--- src/rtl/lfsr_crypto_engine.sv ---
// LFSR stream cipher for 7-bit ASCII bytes: encrypts with a chosen tap pattern and seed,
// decrypts by recovering pattern and seed from a known run of leading 0x20 pad bytes.
module lfsr_crypto_engine #(
  parameter int LFSR_W   = 7,
  parameter int MSG_LEN  = 64,
  parameter int NUM_PTRN = 9,
  parameter int PRE_MIN  = 10
) (
  input  logic                       Clk,
  input  logic                       Reset,
  input  logic                       Start,
  input  logic                       Mode,
  input  logic [LFSR_W-1:0]          SeedIn,
  input  logic [3:0]                 PtrnSel,
  input  logic [NUM_PTRN*LFSR_W-1:0] Ptrns,
  input  logic                       InValid,
  output logic                       InReady,
  input  logic [7:0]                 InData,
  output logic                       OutValid,
  input  logic                       OutReady,
  output logic [7:0]                 OutData,
  output logic                       Ack,
  output logic                       NoMatch,
  output logic [3:0]                 PtrnFound,
  output logic [LFSR_W-1:0]          SeedFound,
  output logic [6:0]                 ParErrs
);

  localparam int CNT_W = $clog2(MSG_LEN + 1);

  typedef enum logic [1:0] {IDLE, TRAIN, RUN, DONE} state_t;

  function automatic logic [LFSR_W-1:0] lfsr_step(input logic [LFSR_W-1:0] s,
                                                  input logic [LFSR_W-1:0] taps);
    return {s[LFSR_W-2:0], ^(s & taps)};
  endfunction

  function automatic logic parity7(input logic [6:0] v);
    return ^v;
  endfunction

  state_t              r_fsm;
  state_t              w_fsm_nxt;
  logic                r_mode;
  logic [LFSR_W-1:0]   r_lfsr;
  logic [LFSR_W-1:0]   r_taps;
  logic [LFSR_W-1:0]   r_s0;
  logic [CNT_W-1:0]    r_cnt;
  logic [LFSR_W-1:0]   r_cand [NUM_PTRN];
  logic [NUM_PTRN-1:0] r_alive;
  logic                r_out_valid;
  logic [7:0]          r_out_data;
  logic                r_nomatch;
  logic [3:0]          r_ptrn_found;
  logic [LFSR_W-1:0]   r_seed_found;
  logic [6:0]          r_par;

  logic                w_fire;
  logic                w_ack;
  logic                w_start;
  logic                w_last_train;
  logic                w_last_msg;
  logic                w_par_bad;
  logic [6:0]          w_c;
  logic [LFSR_W-1:0]   w_pad_s;
  logic [7:0]          w_out_byte;
  logic [3:0]          w_psel;
  logic [LFSR_W-1:0]   w_seed;
  logic [LFSR_W-1:0]   w_enc_taps;
  logic [LFSR_W-1:0]   w_adv [NUM_PTRN];
  logic [NUM_PTRN-1:0] w_match;
  logic [NUM_PTRN-1:0] w_alive_nxt;
  logic                w_any;
  logic [3:0]          w_sel;
  logic [LFSR_W-1:0]   w_sel_taps;
  logic [LFSR_W-1:0]   w_sel_adv;

  assign InReady   = ((r_fsm == TRAIN) || (r_fsm == RUN)) && (!r_out_valid || OutReady);
  assign w_fire    = InValid && InReady;
  assign w_ack     = (r_fsm == DONE) && !r_out_valid;
  assign w_start   = Start && ((r_fsm == IDLE) || w_ack);
  assign OutValid  = r_out_valid;
  assign OutData   = r_out_data;
  assign Ack       = w_ack;
  assign NoMatch   = r_nomatch;
  assign PtrnFound = r_ptrn_found;
  assign SeedFound = r_seed_found;
  assign ParErrs   = r_par;

  assign w_last_train = (r_cnt == CNT_W'(PRE_MIN - 1));
  assign w_last_msg   = (r_cnt == CNT_W'(MSG_LEN - 1));
  assign w_par_bad    = InData[7] != parity7(InData[6:0]);
  assign w_c          = InData[6:0] ^ 7'(r_lfsr);
  // During training the pad byte is known, so the keystream state is read straight off the input.
  assign w_pad_s      = LFSR_W'(InData[6:0] ^ 7'h20);
  assign w_psel       = ({28'd0, PtrnSel} >= 32'(NUM_PTRN)) ? 4'd0 : PtrnSel;
  assign w_seed       = (SeedIn == '0) ? LFSR_W'(1) : SeedIn;
  assign w_alive_nxt  = r_alive & w_match;

  always_comb begin
    if (r_fsm == TRAIN)  w_out_byte = 8'h20;
    else if (r_mode)     w_out_byte = {1'b0, w_c};
    else                 w_out_byte = {parity7(w_c), w_c};
  end

  always_comb begin
    w_enc_taps = Ptrns[LFSR_W-1:0];
    for (int k = 0; k < NUM_PTRN; k++)
      if (w_psel == 4'(k)) w_enc_taps = Ptrns[k*LFSR_W +: LFSR_W];
  end

  always_comb begin
    w_match = '0;
    for (int k = 0; k < NUM_PTRN; k++) begin
      w_adv[k]   = lfsr_step(r_cand[k], Ptrns[k*LFSR_W +: LFSR_W]);
      w_match[k] = (w_adv[k] == w_pad_s);
    end
  end

  // Descending scan so the lowest-index survivor wins.
  always_comb begin
    w_any      = 1'b0;
    w_sel      = 4'd0;
    w_sel_taps = Ptrns[LFSR_W-1:0];
    w_sel_adv  = w_adv[0];
    for (int k = NUM_PTRN - 1; k >= 0; k--) begin
      if (w_alive_nxt[k]) begin
        w_any      = 1'b1;
        w_sel      = 4'(k);
        w_sel_taps = Ptrns[k*LFSR_W +: LFSR_W];
        w_sel_adv  = w_adv[k];
      end
    end
  end

  always_ff @(posedge Clk or posedge Reset) begin
    if (Reset) r_fsm <= IDLE;
    else       r_fsm <= w_fsm_nxt;
  end

  always_comb begin
    w_fsm_nxt = r_fsm;
    unique case (r_fsm)
      IDLE:  if (w_start) w_fsm_nxt = Mode ? TRAIN : RUN;
      TRAIN: if (w_fire && w_last_train) w_fsm_nxt = w_any ? RUN : DONE;
      RUN:   if (w_fire && w_last_msg) w_fsm_nxt = DONE;
      DONE:  if (w_start) w_fsm_nxt = Mode ? TRAIN : RUN;
    endcase
  end

  always_ff @(posedge Clk or posedge Reset) begin
    if (Reset) begin
      r_mode       <= 1'b0;
      r_lfsr       <= '0;
      r_taps       <= '0;
      r_s0         <= '0;
      r_cnt        <= '0;
      r_alive      <= '0;
      r_out_valid  <= 1'b0;
      r_out_data   <= 8'h00;
      r_nomatch    <= 1'b0;
      r_ptrn_found <= 4'd0;
      r_seed_found <= '0;
      r_par        <= 7'd0;
      for (int k = 0; k < NUM_PTRN; k++) r_cand[k] <= '0;
    end else begin
      if (w_fire) begin
        r_out_valid <= 1'b1;
        r_out_data  <= w_out_byte;
      end else if (OutReady) begin
        r_out_valid <= 1'b0;
      end

      if (w_start) begin
        r_mode    <= Mode;
        r_lfsr    <= w_seed;
        r_taps    <= w_enc_taps;
        r_cnt     <= '0;
        r_par     <= 7'd0;
        r_nomatch <= 1'b0;
      end else if (w_fire) begin
        r_cnt <= r_cnt + 1'b1;
        if (r_mode && w_par_bad && (r_par != 7'h7F)) r_par <= r_par + 1'b1;
        if (r_fsm == TRAIN) begin
          if (r_cnt == '0) begin
            r_s0    <= w_pad_s;
            r_alive <= '1;
            for (int k = 0; k < NUM_PTRN; k++) r_cand[k] <= w_pad_s;
          end else begin
            r_alive <= w_alive_nxt;
            for (int k = 0; k < NUM_PTRN; k++) r_cand[k] <= w_adv[k];
            if (w_last_train) begin
              if (w_any) begin
                r_ptrn_found <= w_sel;
                r_seed_found <= r_s0;
                r_taps       <= w_sel_taps;
                r_lfsr       <= lfsr_step(w_sel_adv, w_sel_taps);
              end else begin
                r_nomatch <= 1'b1;
              end
            end
          end
        end else begin
          r_lfsr <= lfsr_step(r_lfsr, r_taps);
        end
      end
    end
  end

endmodule

--- config.mk ---
export PLATFORM = ihp-sg13g2
export DESIGN_NAME = lfsr_crypto_engine
export DESIGN_NICKNAME = d
export VERILOG_FILES = /design/src/rtl/lfsr_crypto_engine.sv
export SDC_FILE = /design/constraint.sdc
export NUM_CORES = 1
export LEC_CHECK = 0
export ABC_AREA = 0
export BUFFER_PORTS_ARGS = -buffer_cell sg13g2_buf_1
export CAP_MARGIN = 0
export CORE_ASPECT_RATIO = 0.8
export CORE_UTILIZATION = 45
export DETAILED_ROUTE_END_ITERATION = 12
export PLACE_DENSITY = 0.66
export SYNTH_ARGS = -nofsm -noshare
export SYNTH_HDL_FRONTEND = slang
export SYNTH_SLANG_ARGS = --single-unit
export TNS_END_PERCENT = 5
--- constraint.sdc ---
create_clock -name Clk -period 3.42 [get_ports Clk]
set_clock_uncertainty 0.1 [all_clocks]
set_input_delay 0.855 -clock Clk [delete_from_list [all_inputs] [get_ports Clk]]
set_output_delay 0.855 -clock Clk [all_outputs]
set_load 0.01 [all_outputs]
--- ihp-sg13g2_excerpts/config.mk ---
# Excerpt of ihp-sg13g2/config.mk
# The design's config.mk overrides what is set with ?=.
export DONT_USE_CELLS += \
sg13g2_lgcp_1 \
sg13g2_sighold \
sg13g2_slgcp_1 \
sg13g2_dfrbp_2
export MIN_ROUTING_LAYER    ?= Metal2
export MAX_ROUTING_LAYER    ?= Metal5
--- ihp-sg13g2_excerpts/tech.lef ---
# Excerpt of ihp-sg13g2/lef/sg13g2_tech.lef
LAYER Metal2
  TYPE ROUTING ;
  DIRECTION VERTICAL ;
  PITCH 0.48 ;
  WIDTH 0.20 ;
END Metal2
LAYER Metal3
  TYPE ROUTING ;
  DIRECTION HORIZONTAL ;
  PITCH 0.42 ;
  WIDTH 0.20 ;
END Metal3
LAYER Metal4
  TYPE ROUTING ;
  DIRECTION VERTICAL ;
  PITCH 0.48 ;
  WIDTH 0.20 ;
END Metal4
LAYER Metal5
  TYPE ROUTING ;
  DIRECTION HORIZONTAL ;
  PITCH 0.42 ;
  WIDTH 0.20 ;
END Metal5
# Excerpt of ihp-sg13g2/lef/sg13g2_stdcell.lef
SITE CoreSite
  CLASS CORE ;
  SIZE 0.48 BY 3.78 ;
END CoreSite
--- ihp-sg13g2_excerpts/setRC.tcl ---
# Excerpt of ihp-sg13g2/setRC.tcl
# kohm/um and pF/um, for estimates until the routed wires are extracted.
set_layer_rc -layer Metal2 -resistance 2.53519E-03 -capacitance 1.69121E-04
set_layer_rc -layer Metal3 -resistance 1.54329E-03 -capacitance 1.82832E-04
set_layer_rc -layer Metal4 -resistance 6.31424E-04 -capacitance 1.66454E-04
set_layer_rc -layer Metal5 -resistance 6.84051E-04 -capacitance 8.57431E-05
set_wire_rc -signal -resistance 2.07259E-03 -capacitance 1.73072E-04
set_wire_rc -clock -resistance 2.48603E-03 -capacitance 1.44812E-04
--- ihp-sg13g2_excerpts/cells.lib ---
/* Excerpt of the cell library that the flow read, with its values unchanged. Cells: for some kinds
   of gate, the type with the most instances after synthesis. It also covers part of the worst setup
   path after layout. Delay tables are given for some arcs of that path, cut to the rows and columns
   near its slews and loads. Of an arc's conditions, only those that set its delay on the path are
   kept. Everything else is left out. */
/* ihp-sg13g2/lib/sg13g2_stdcell_typ_1p20V_25C.lib */
library (sg13g2_stdcell_typ_1p20V_25C) {
  delay_model : table_lookup;
  capacitive_load_unit (1,pf);
  leakage_power_unit : "1pW";
  time_unit : "1ns";
  voltage_unit : "1V";
  input_threshold_pct_fall : 50;
  input_threshold_pct_rise : 50;
  nom_temperature : 25;
  nom_voltage : 1.2;
  output_threshold_pct_fall : 50;
  output_threshold_pct_rise : 50;
  slew_lower_threshold_pct_fall : 20;
  slew_lower_threshold_pct_rise : 20;
  slew_upper_threshold_pct_fall : 80;
  slew_upper_threshold_pct_rise : 80;
  operating_conditions (sg13g2_stdcell_typ_1p20V_25C) {
    process : 1;
    temperature : 25;
    voltage : 1.2;
  }
  lu_table_template (TIMING_DELAY_7x7ds1) {
    variable_1 : input_net_transition;
    variable_2 : total_output_net_capacitance;
  }
  cell (sg13g2_a21oi_1) {
    area : 9.072;
    cell_leakage_power : 114.477;
    pin (Y) {
      direction : "output";
      function : "!((A1*A2)+B1)";
      max_capacitance : 0.3;
    }
    pin (A1) {
      direction : "input";
      capacitance : 0.00301392;
    }
    pin (A2) {
      direction : "input";
      capacitance : 0.00304949;
    }
    pin (B1) {
      direction : "input";
      capacitance : 0.00287829;
    }
  }
  cell (sg13g2_a221oi_1) {
    area : 14.5152;
    pin (Y) {
      direction : "output";
      function : "!((A1*A2)+(B1*B2)+C1)";
      max_capacitance : 0.3;
      timing () {
        related_pin : "A2";
        timing_sense : negative_unate;
        timing_type : combinational;
        when : "(A1 * B1 * !B2 * !C1)";
        cell_rise (TIMING_DELAY_7x7ds1) {
          index_1 ("0.0966, 0.174, 0.3294");
          index_2 ("0.001, 0.0234");
          values ( \
            "0.148888, 0.349803", \
            "0.16945, 0.373222", \
            "0.200227, 0.415539" \
          );
        }
      }
    }
    pin (A1) {
      direction : "input";
      capacitance : 0.00296655;
    }
    pin (A2) {
      direction : "input";
      capacitance : 0.00300247;
    }
    pin (B1) {
      direction : "input";
      capacitance : 0.00292453;
    }
    pin (B2) {
      direction : "input";
      capacitance : 0.00302059;
    }
    pin (C1) {
      direction : "input";
      capacitance : 0.0028559;
    }
  }
  cell (sg13g2_buf_1) {
    area : 7.2576;
    pin (X) {
      direction : "output";
      function : "A";
      max_capacitance : 0.3;
      timing () {
        related_pin : "A";
        timing_sense : positive_unate;
        timing_type : combinational;
        cell_rise (TIMING_DELAY_7x7ds1) {
          index_1 ("0.0186, 0.0966, 0.174, 0.3294");
          index_2 ("0.0234, 0.039, 0.0648, 0.108");
          values ( \
            "0.115315, 0.158891, 0.230819, 0.350969", \
            "0.149228, 0.192875, 0.26469, 0.385024", \
            "0.170779, 0.214343, 0.286279, 0.406452", \
            "0.202704, 0.246186, 0.317797, 0.437829" \
          );
        }
      }
    }
    pin (A) {
      direction : "input";
      capacitance : 0.00226339;
    }
  }
  cell (sg13g2_dfrbpq_1) {
    area : 48.9888;
    cell_leakage_power : 510.516;
    pin (Q) {
      direction : "output";
      function : "IQ";
      max_capacitance : 0.3;
    }
    pin (CLK) {
      direction : "input";
      capacitance : 0.00276968;
    }
    pin (D) {
      direction : "input";
      capacitance : 0.00141962;
    }
    pin (RESET_B) {
      direction : "input";
      capacitance : 0.00508666;
    }
    ff (IQ,IQN) {
      clear : "RESET_B'";
      clocked_on : "CLK";
      next_state : "D";
    }
  }
  cell (sg13g2_nand2_1) {
    area : 7.2576;
    cell_leakage_power : 81.2456;
    pin (Y) {
      direction : "output";
      function : "!(A*B)";
      max_capacitance : 0.3;
    }
    pin (A) {
      direction : "input";
      capacitance : 0.00288593;
    }
    pin (B) {
      direction : "input";
      capacitance : 0.00297812;
    }
  }
  cell (sg13g2_nand3b_1) {
    area : 12.7008;
    pin (Y) {
      direction : "output";
      function : "!(!A_N*B*C)";
      max_capacitance : 0.3;
      timing () {
        related_pin : "B";
        timing_sense : negative_unate;
        timing_type : combinational;
        cell_fall (TIMING_DELAY_7x7ds1) {
          index_1 ("0.174, 0.3294");
          index_2 ("0.001, 0.0234");
          values ( \
            "0.0980159, 0.25704", \
            "0.121287, 0.31072" \
          );
        }
      }
    }
    pin (A_N) {
      direction : "input";
      capacitance : 0.00222256;
    }
    pin (B) {
      direction : "input";
      capacitance : 0.00297309;
    }
    pin (C) {
      direction : "input";
      capacitance : 0.00298984;
    }
  }
  cell (sg13g2_nor4_2) {
    area : 21.7728;
    pin (Y) {
      direction : "output";
      function : "!(A+B+C+D)";
      max_capacitance : 0.6;
      timing () {
        related_pin : "C";
        timing_sense : negative_unate;
        timing_type : combinational;
        cell_rise (TIMING_DELAY_7x7ds1) {
          index_1 ("0.0186, 0.0966, 0.174");
          index_2 ("0.001, 0.0468");
          values ( \
            "0.0914896, 0.366506", \
            "0.115165, 0.392629", \
            "0.13108, 0.416917" \
          );
        }
      }
    }
    pin (A) {
      direction : "input";
      capacitance : 0.00575888;
    }
    pin (B) {
      direction : "input";
      capacitance : 0.00571716;
    }
    pin (C) {
      direction : "input";
      capacitance : 0.00567206;
    }
    pin (D) {
      direction : "input";
      capacitance : 0.00553397;
    }
  }
  cell (sg13g2_o21ai_1) {
    area : 9.072;
    cell_leakage_power : 126.64;
    pin (Y) {
      direction : "output";
      function : "!((A1+A2)*B1)";
      max_capacitance : 0.3;
    }
    pin (A1) {
      direction : "input";
      capacitance : 0.00337155;
    }
    pin (A2) {
      direction : "input";
      capacitance : 0.0033406;
    }
    pin (B1) {
      direction : "input";
      capacitance : 0.00320963;
    }
  }
  cell (sg13g2_xnor2_1) {
    area : 14.5152;
    cell_leakage_power : 194.767;
    pin (Y) {
      direction : "output";
      function : "!(A^B)";
      max_capacitance : 0.3;
    }
    pin (A) {
      direction : "input";
      capacitance : 0.00562179;
    }
    pin (B) {
      direction : "input";
      capacitance : 0.00508831;
    }
  }
}
# --- Word level (Yosys, flattened, before mapping) ---
# Cells that the tools add are included.
totals:
  word_cells: 197
  regBits: 131
  output_inout_bits: 30
  in_bits: 88
op_classes:
  addsub: 2
  bitwise_logic: 16
  reduce_logical: 43
  n_eq_ne: 32
  muxes: 81
  n_lt_le_gt_ge: 1
op_table:
  columns: ["op", "n"]
  rows:
  - ["7-bit two-way mux", 44]
  - ["7-bit parity", 13]
  - ["7-bit bitwise AND", 11]
  - ["7-bit equality test", 9]
  - ["63-bit two-way mux", 1]
  - ["4-bit two-way mux", 10]
  - ["1-bit two-way mux", 18]
  - ["4-bit by 3-bit equality test with 1-bit output (second input constant)", 4]
  - ["8-bit two-way mux", 2]
  - ["7-bit by 1-bit adder with 7-bit output (second input constant)", 2]
  - ["7-bit zero test", 2]
  - ["2-bit nonzero test", 6]
  - ["5-bit AND reduction", 2]
  - ["9-bit bitwise AND", 1]
  - ["9-bit two-way mux", 1]
  - ["3-bit != test (second input constant)", 3]
  - ["4-bit by 2-bit equality test with 1-bit output (second input constant)", 2]
  - ["1-bit logical AND", 8]
  - ["2-bit two-way mux", 4]
  - ["4-bit AND reduction", 2]
  - ["7-bit by 4-bit equality test with 1-bit output (second input constant)", 1]
  - ["7-bit by 6-bit equality test with 1-bit output (second input constant)", 1]
  - ["7-bit != test (second input constant)", 1]
  - ["7-bit XOR", 1]
  - ["17 further kinds", 26]

# --- Longest topological paths before layout ---
logic_depth:
  depth_word: 21
  depth_mapped: 18
  depth_no_buf: 14

# --- Worst setup path before layout ---
# Ideal clock, no wire load.
synth_path:
  path_kind: "input to register"
  startpoint: "input Ptrns[19]"
  endpoint: "register r_lfsr[0]"
  stages: 17
  path_slack_ns: 0.546
  arrival_ns: 2.655
  required_ns: 3.201
  path_buffers: 3
  cell_sequence: "nand2_1 xor2_1 xnor2_1 xnor2_1 buf_4 mux2_2 buf_8 nand3_1 buf_4 a221oi_1 or4_1 a22oi_1 xor2_1 and3_1 nor3_2 or3_1 nand3_1"
synth_via:
  elab_chain_cells: 15
synth_rtl:
  columns: ["item", "line_no", "text"]
  rows:
  - ["start: declaration", "15", "input logic [NUM_PTRN*LFSR_W-1:0] Ptrns,"]
  - ["7-bit bitwise AND", "35", "return {s[LFSR_W-2:0], ^(s & taps)};"]
  - ["7-bit parity", "35", null]
  - ["7-bit equality test", "116", "w_match[k] = (w_adv[k] == w_pad_s);"]
  - ["9-bit bitwise AND", "98", "assign w_alive_nxt = r_alive & w_match;"]
  - ["7-bit two-way mux (3 in series)", "127", "if (w_alive_nxt[k]) begin"]
  - ["7-bit bitwise AND", "35", null]
  - ["7-bit parity", "35", null]
  - ["7-bit two-way mux", "193", "if (w_any) begin"]
  - ["7-bit two-way mux", "192", "if (w_last_train) begin"]
  - ["7-bit two-way mux", "185", "if (r_cnt == '0) begin"]
  - ["7-bit two-way mux", "184", "if (r_fsm == TRAIN) begin"]
  - ["7-bit two-way mux", "181", "end else if (w_fire) begin"]
  - ["7-bit two-way mux", "174", "if (w_start) begin"]
  - ["end signal: assignment", "176", "r_lfsr <= w_seed;"]
  - ["end signal: assignment", "197", "r_lfsr <= lfsr_step(w_sel_adv, w_sel_taps);"]
  - ["end signal: assignment", "204", "r_lfsr <= lfsr_step(r_lfsr, r_taps);"]
  - ["end: declaration", "45", "logic [LFSR_W-1:0] r_lfsr;"]
# Parallel ways exist; a longest one is shown, timed or not. The select of a mux whose other input is x is not followed.
# A chain may end at the register's enable or synchronous reset.

# --- Final worst setup path ---
layout_path:
  startpoint: "input InData[3]"
  endpoint: "register r_lfsr[0]"
layout_via:
  elab_chain_cells: 19
layout_rtl:
  columns: ["item", "line_no", "text"]
  rows:
  - ["start: declaration", "18", "input logic [7:0] InData,"]
  - ["7-bit equality test", "116", null]
  - ["9-bit bitwise AND *", "98", null]
  - ["7-bit two-way mux (9 in series)", "127", null]
  - ["7-bit bitwise AND", "35", null]
  - ["7-bit parity", "35", null]
  - ["7-bit two-way mux", "193", null]
  - ["7-bit two-way mux", "192", null]
  - ["7-bit two-way mux", "185", null]
  - ["7-bit two-way mux", "184", null]
  - ["7-bit two-way mux", "181", null]
  - ["7-bit two-way mux", "174", null]
# Mark *: on every way between the ends. The rest lies on a longest branch, timed or not. The select of a mux whose other input is x is not followed.

# --- Use of the excerpt's cells after synthesis ---
synth_cells_by_type:
  columns: ["cell", "n", "total_area_um2"]
  rows:
  - ["nand2_1", 181, 1313.6]
  - ["dfrbpq_1", 131, 6417.5]
  - ["o21ai_1", 123, 1115.9]
  - ["xnor2_1", 112, 1625.7]
  - ["a21oi_1", 107, 970.7]
  - ["buf_1", 63, 457.2]
  - ["a221oi_1", 19, 275.8]
  - ["nand3b_1", 8, 101.6]
  - ["nor4_2", 7, 152.4]
  - ["other types (31)", 538, 6253.2]
  - ["total", 1289, 18683.6]

# --- Slew, load and delay along the final worst setup path ---
# Loads are pin plus wire capacitance. Wire resistance can move a delay away from a plain table lookup.
layout_launch:
  path_kind: "input to register"
  port_arrival_ns: 0.8550
layout_arcs:
  columns: ["cell", "pins", "edges", "wire_delay_in_ns", "in_slew_ns", "fanout", "load_pF", "cell_delay_ns"]
  rows:
  - ["buf_1", "A->X", "rise->rise", 0.0001, 0.0002, 6, 0.0690, 0.2332]
  - ["buf_4", "A->X", "rise->rise", 0.0024, 0.2848, 8, 0.0678, 0.2318]
  - ["xor2_1", "A->X", "rise->fall", 0.0027, 0.0895, 1, 0.0080, 0.1026]
  - ["nor4_2", "C->Y", "fall->rise", 0.0001, 0.0864, 4, 0.0151, 0.1971]
  - ["buf_1", "A->X", "rise->rise", 0.0001, 0.1860, 7, 0.0346, 0.2042]
  - ["a221oi_1", "A1->Y", "rise->fall", 0.0001, 0.1468, 2, 0.0094, 0.1465]
  - ["a21o_1", "B1->X", "fall->fall", 0.0000, 0.1165, 6, 0.0302, 0.2095]
  - ["a221oi_1", "A2->Y", "fall->rise", 0.0005, 0.1052, 1, 0.0179, 0.3030]
  - ["o21ai_1", "B1->Y", "rise->fall", 0.0004, 0.2832, 1, 0.0187, 0.2005]
  - ["a22oi_1", "B1->Y", "fall->rise", 0.0005, 0.1709, 4, 0.0162, 0.2095]
  - ["nand3b_1", "B->Y", "rise->fall", 0.0001, 0.1818, 1, 0.0054, 0.1310]
  - ["a21oi_1", "A2->Y", "fall->rise", 0.0001, 0.0871, 1, 0.0075, 0.1191]
  - ["nor3_2", "C->Y", "rise->fall", 0.0001, 0.0943, 2, 0.0078, 0.0542]
  - ["or3_1", "B->X", "fall->fall", 0.0000, 0.0343, 1, 0.0037, 0.1428]
  - ["nand3_1", "B->Y", "fall->rise", 0.0000, 0.0366, 1, 0.0036, 0.0437]
layout_path_end:
  arrival_ns: 3.3910
  required_ns: 3.5724
  path_slack_ns: 0.1815

==> results.md <==
* Top cell type's share of synthesized area at 0.343
* Number of max-cap violations at 0
* DRC Markers at 0
* Area growth syn-to-layout at 12.2%
* Initial antenna violation count at 0
* Number of different library cells in the post-synthesis netlist at 40
* Min Tclk post-route at 3.24 ns
* Worst min path class: reg -> reg
* Max Transition Viols Final at 0
* #FFs+latches synth at 131
* Number of rows created at floorplan at 47
* Metal4 routed wirelength at 2810 um
* Cell count after synthesis at 1,289
* Area of the die at 0.0571 mm2
* Final-stage net count at 1,580
* Arrival time of the worst setup path at 3.39 ns
* Post-CTS setup repair buffer count at 0
* Routed Antenna Nets at 0
* Drt total wl at 52,300 um
* Biggest area consumer among synthesized cells: sg13g2_dfrbpq_1
* Count of boundary I/O pins at 118
* Total global-route track usage at 0.119
* Fraction of final layout cells with drive strength greater than 1 at 0.0616
* Cell Area, Synth at 0.0187 mm2
* Starting density of the core at 0.462
* Cell area power density at 407 mW/mm2
* Maximum number of pins on one net before global-route repair at 17
* Via count of the first global-routing pass at 10,100
* Biggest area contributors in the synthesized netlist: sg13g2_dfrbpq_1, sg13g2_xnor2_1, sg13g2_mux2_1, sg13g2_nand2_1, sg13g2_o21ai_1
* Post-CTS resize count at 0
* Post-synthesis sequential area ratio at 0.343
* Number of max-fanout violations in the final report at 1
* Relative slew margins at 0.715
* Tap Cells at 0
* Count of input and output buffers at 117
* Wire length of the first global-routing pass at 76,600 um
* Routed wl Metal3 at 26,100 um
* Yosys warning count at 1
* Critical Path Source: InData[3]
* Reg-to-Reg Start: r_cand[37]
* Count of TritonRoute iterations in the first routing pass at 5
* Highest Clock Rate at 309 MHz
* Final number of hold-violating endpoints at 0
* Detailed-routing wirelength on Metal2 at 22,900 um
* Antenna diode count at 0
* Worst skew pair latency at 0.38 ns
* Instance area at placement at 0.0194 mm2
* Clk slew on worst S/H paths at 0.03 ns
* Startpoint type of the worst setup path: input pin
* Leak Pwr at 1.32 uW
* Number of buffers inserted during clock tree synthesis at 49
* Slew of the pin with the lowest slew margin at 0.715 ns
* Largest vdd supply drop at 8.19 mV
* Unrepaired setup endpoints after global routing: false
* H-tree levels at 5
* Area used by multi-input combinational logic at 0.0108 mm2
* Final setup violation count at 0
* CTS Hold Buffers Added at 0
* Congestion Overflow GR at 0
* Setup crit end kind: flip-flop
* Avg Vias per Cell at 6.75
* Result of the run: finished with violations
* Post-layout instance area at 0.0210 mm2
* Core area at 0.0404 mm2
* Num Clock Sinks at 131
* Fill cell total of the finished layout at 2,386
* RD Place Congestion at 0.605
* Path type of the worst setup path: in -> reg
* Hold Slack at 0.183 ns
* CTS Root Cell: sg13g2_buf_8
* Nets in the synthesized netlist at 1,377
* Wirelength per Cell at 35.1 um
* Highest routing layer actually used: Metal5
* Maximum buffer depth of the clock tree at 3
* Crit path max fanout at 8
* Via count at 10,100
* CTS tree: done
* Post-detail-place hpwl at 42,000 um
* Launch instance of the worst min-delay path: PtrnFound[3]
* Mean instance size in the synthesized netlist at 14.5 um2
* Overall die width at 263 um
* Required time at the endpoint of the critical path at 3.57 ns
* Utilization after layout at 0.519
* Share of the clock period used by the worst path at 0.947
* DRC violation total after the first TritonRoute iteration at 791
* Area occupied by registers at 0.00642 mm2
* Violated checks: max-fanout violations
* Vert. Die Dim at 217 um
==> cells by family after synthesis <==
kind of cell           count (synthesis)  synth area share
AND/OR/NAND/NOR                      456             0.211
AO/OA/AOI/OAI                        300             0.159
XOR/XNOR                             173             0.134
buffers and inverters                153            0.0786
flip-flops                           131             0.343
multiplexers                          76            0.0740
==> power by group <==
group | switching (uW) | total [uW] | internal [uW]
Combinational | 1890 | 3180 | 1290
Sequential | 479 | 3380 | 2900
Clock | 583 | 1970 | 1390
Total | 2960 | 8530 | 5570
==> final timing paths <==
| kind | cells past startpoint | to | slack [ns] |
|---|---|---|---|
| min | 2 | PtrnFound[3] | 0.18 |
| max in group asynchronous | 5 | r_cand[5] | 1.70 |
| min in group asynchronous | 2 | ParErrs[1] | 0.81 |
| max reg2reg | 14 | r_lfsr[0] | 0.65 |
| max | 15 | r_lfsr[0] | 0.18 |
| min reg2reg | 2 | PtrnFound[3] | 0.18 |
==> cell type report <==
type	instances	share of cell area
clock inverter	3	0.000779
multi-input combinational	1005	0.515
inverter	42	0.0113
timing repair buffer	263	0.0949
sequential	131	0.306
clock buffer	49	0.0718
==> per-stage QoR <==
step / cells / setup slack (ns) / TNS, ns / power (uW)
2_1_floorplan: 1289 / 0.0181 / 0 / 5570
3_3_place_gp: 1441 / 0.00400 / 0 / 6390
3_5_place_dp: 1441 / -0.0550 / -0.0550 / 6450
4_1_cts: 1493 / 0.377 / 0 / 8450
5_1_grt: 1493 / 0.111 / 0 / 8940
6_report: 1493 / 0.181 / 0 / 8530
==> state kept, by name (all words and copies together), names as in the netlist, 4 cells and up <==
signal	flops
r_taps	7
r_cand	63
OutData	8
r_cnt	7
SeedFound	7
ParErrs	7
r_lfsr	7
PtrnFound	4
r_alive	9
r_s0	7
==> synthesized netlist by cell type <==
cell,instances
sg13g2_a21o_1,21
sg13g2_a21oi_1,107
sg13g2_a21oi_2,2
sg13g2_a221oi_1,19
sg13g2_a22oi_1,28
sg13g2_and2_1,29
sg13g2_and2_2,1
sg13g2_and3_1,7
sg13g2_and3_2,1
sg13g2_and4_1,5
sg13g2_buf_1,63
sg13g2_buf_16,1
sg13g2_buf_2,18
sg13g2_buf_4,13
sg13g2_buf_8,16
sg13g2_dfrbpq_1,131
sg13g2_inv_1,40
sg13g2_inv_2,1
sg13g2_inv_4,1
sg13g2_mux2_1,74
sg13g2_mux2_2,2
sg13g2_nand2_1,181
sg13g2_nand2_2,5
sg13g2_nand2b_1,20
sg13g2_nand3_1,40
sg13g2_nand3b_1,8
sg13g2_nand4_1,15
sg13g2_nor2_1,76
sg13g2_nor2_2,4
sg13g2_nor2b_1,6
sg13g2_nor3_1,32
sg13g2_nor3_2,2
sg13g2_nor4_1,10
sg13g2_nor4_2,7
sg13g2_o21ai_1,123
sg13g2_or2_1,3
sg13g2_or3_1,1
sg13g2_or4_1,3
sg13g2_xnor2_1,112
sg13g2_xor2_1,61
==> cells in the final DEF (no fill, tap or decap), drive strengths merged, types with 3 or more instances in the layout <==
master,instances
a21o,21
a21oi,109
a221oi,19
a22oi,28
and2,30
and3,8
and4,5
buf,312
dfrbpq,131
inv,45
mux2,76
nand2,186
nand2b,20
nand3,40
nand3b,8
nand4,15
nor2,80
nor2b,6
nor3,34
nor4,17
o21ai,123
or2,3
or4,3
xnor2,112
xor2,61
==> critical path, stage by stage <==
cell	delay, ns
sg13g2_buf_1	0.23
sg13g2_buf_4	0.23
sg13g2_xor2_1	0.10
sg13g2_nor4_2	0.20
sg13g2_buf_1	0.20
sg13g2_a221oi_1	0.15
sg13g2_a21o_1	0.21
sg13g2_a221oi_1	0.30
sg13g2_o21ai_1	0.20
sg13g2_a22oi_1	0.21
sg13g2_nand3b_1	0.13
sg13g2_a21oi_1	0.12
sg13g2_nor3_2	0.05
sg13g2_or3_1	0.14
sg13g2_nand3_1	0.04
==> routing by layer <==
metal,GRT usage,vias to the layer above
Metal1,-,4900
Metal2,0.254,4661
Metal3,0.217,481
Metal4,0.00434,38
Metal5,0.00229,-
Power figures use the tool's default switching activity.
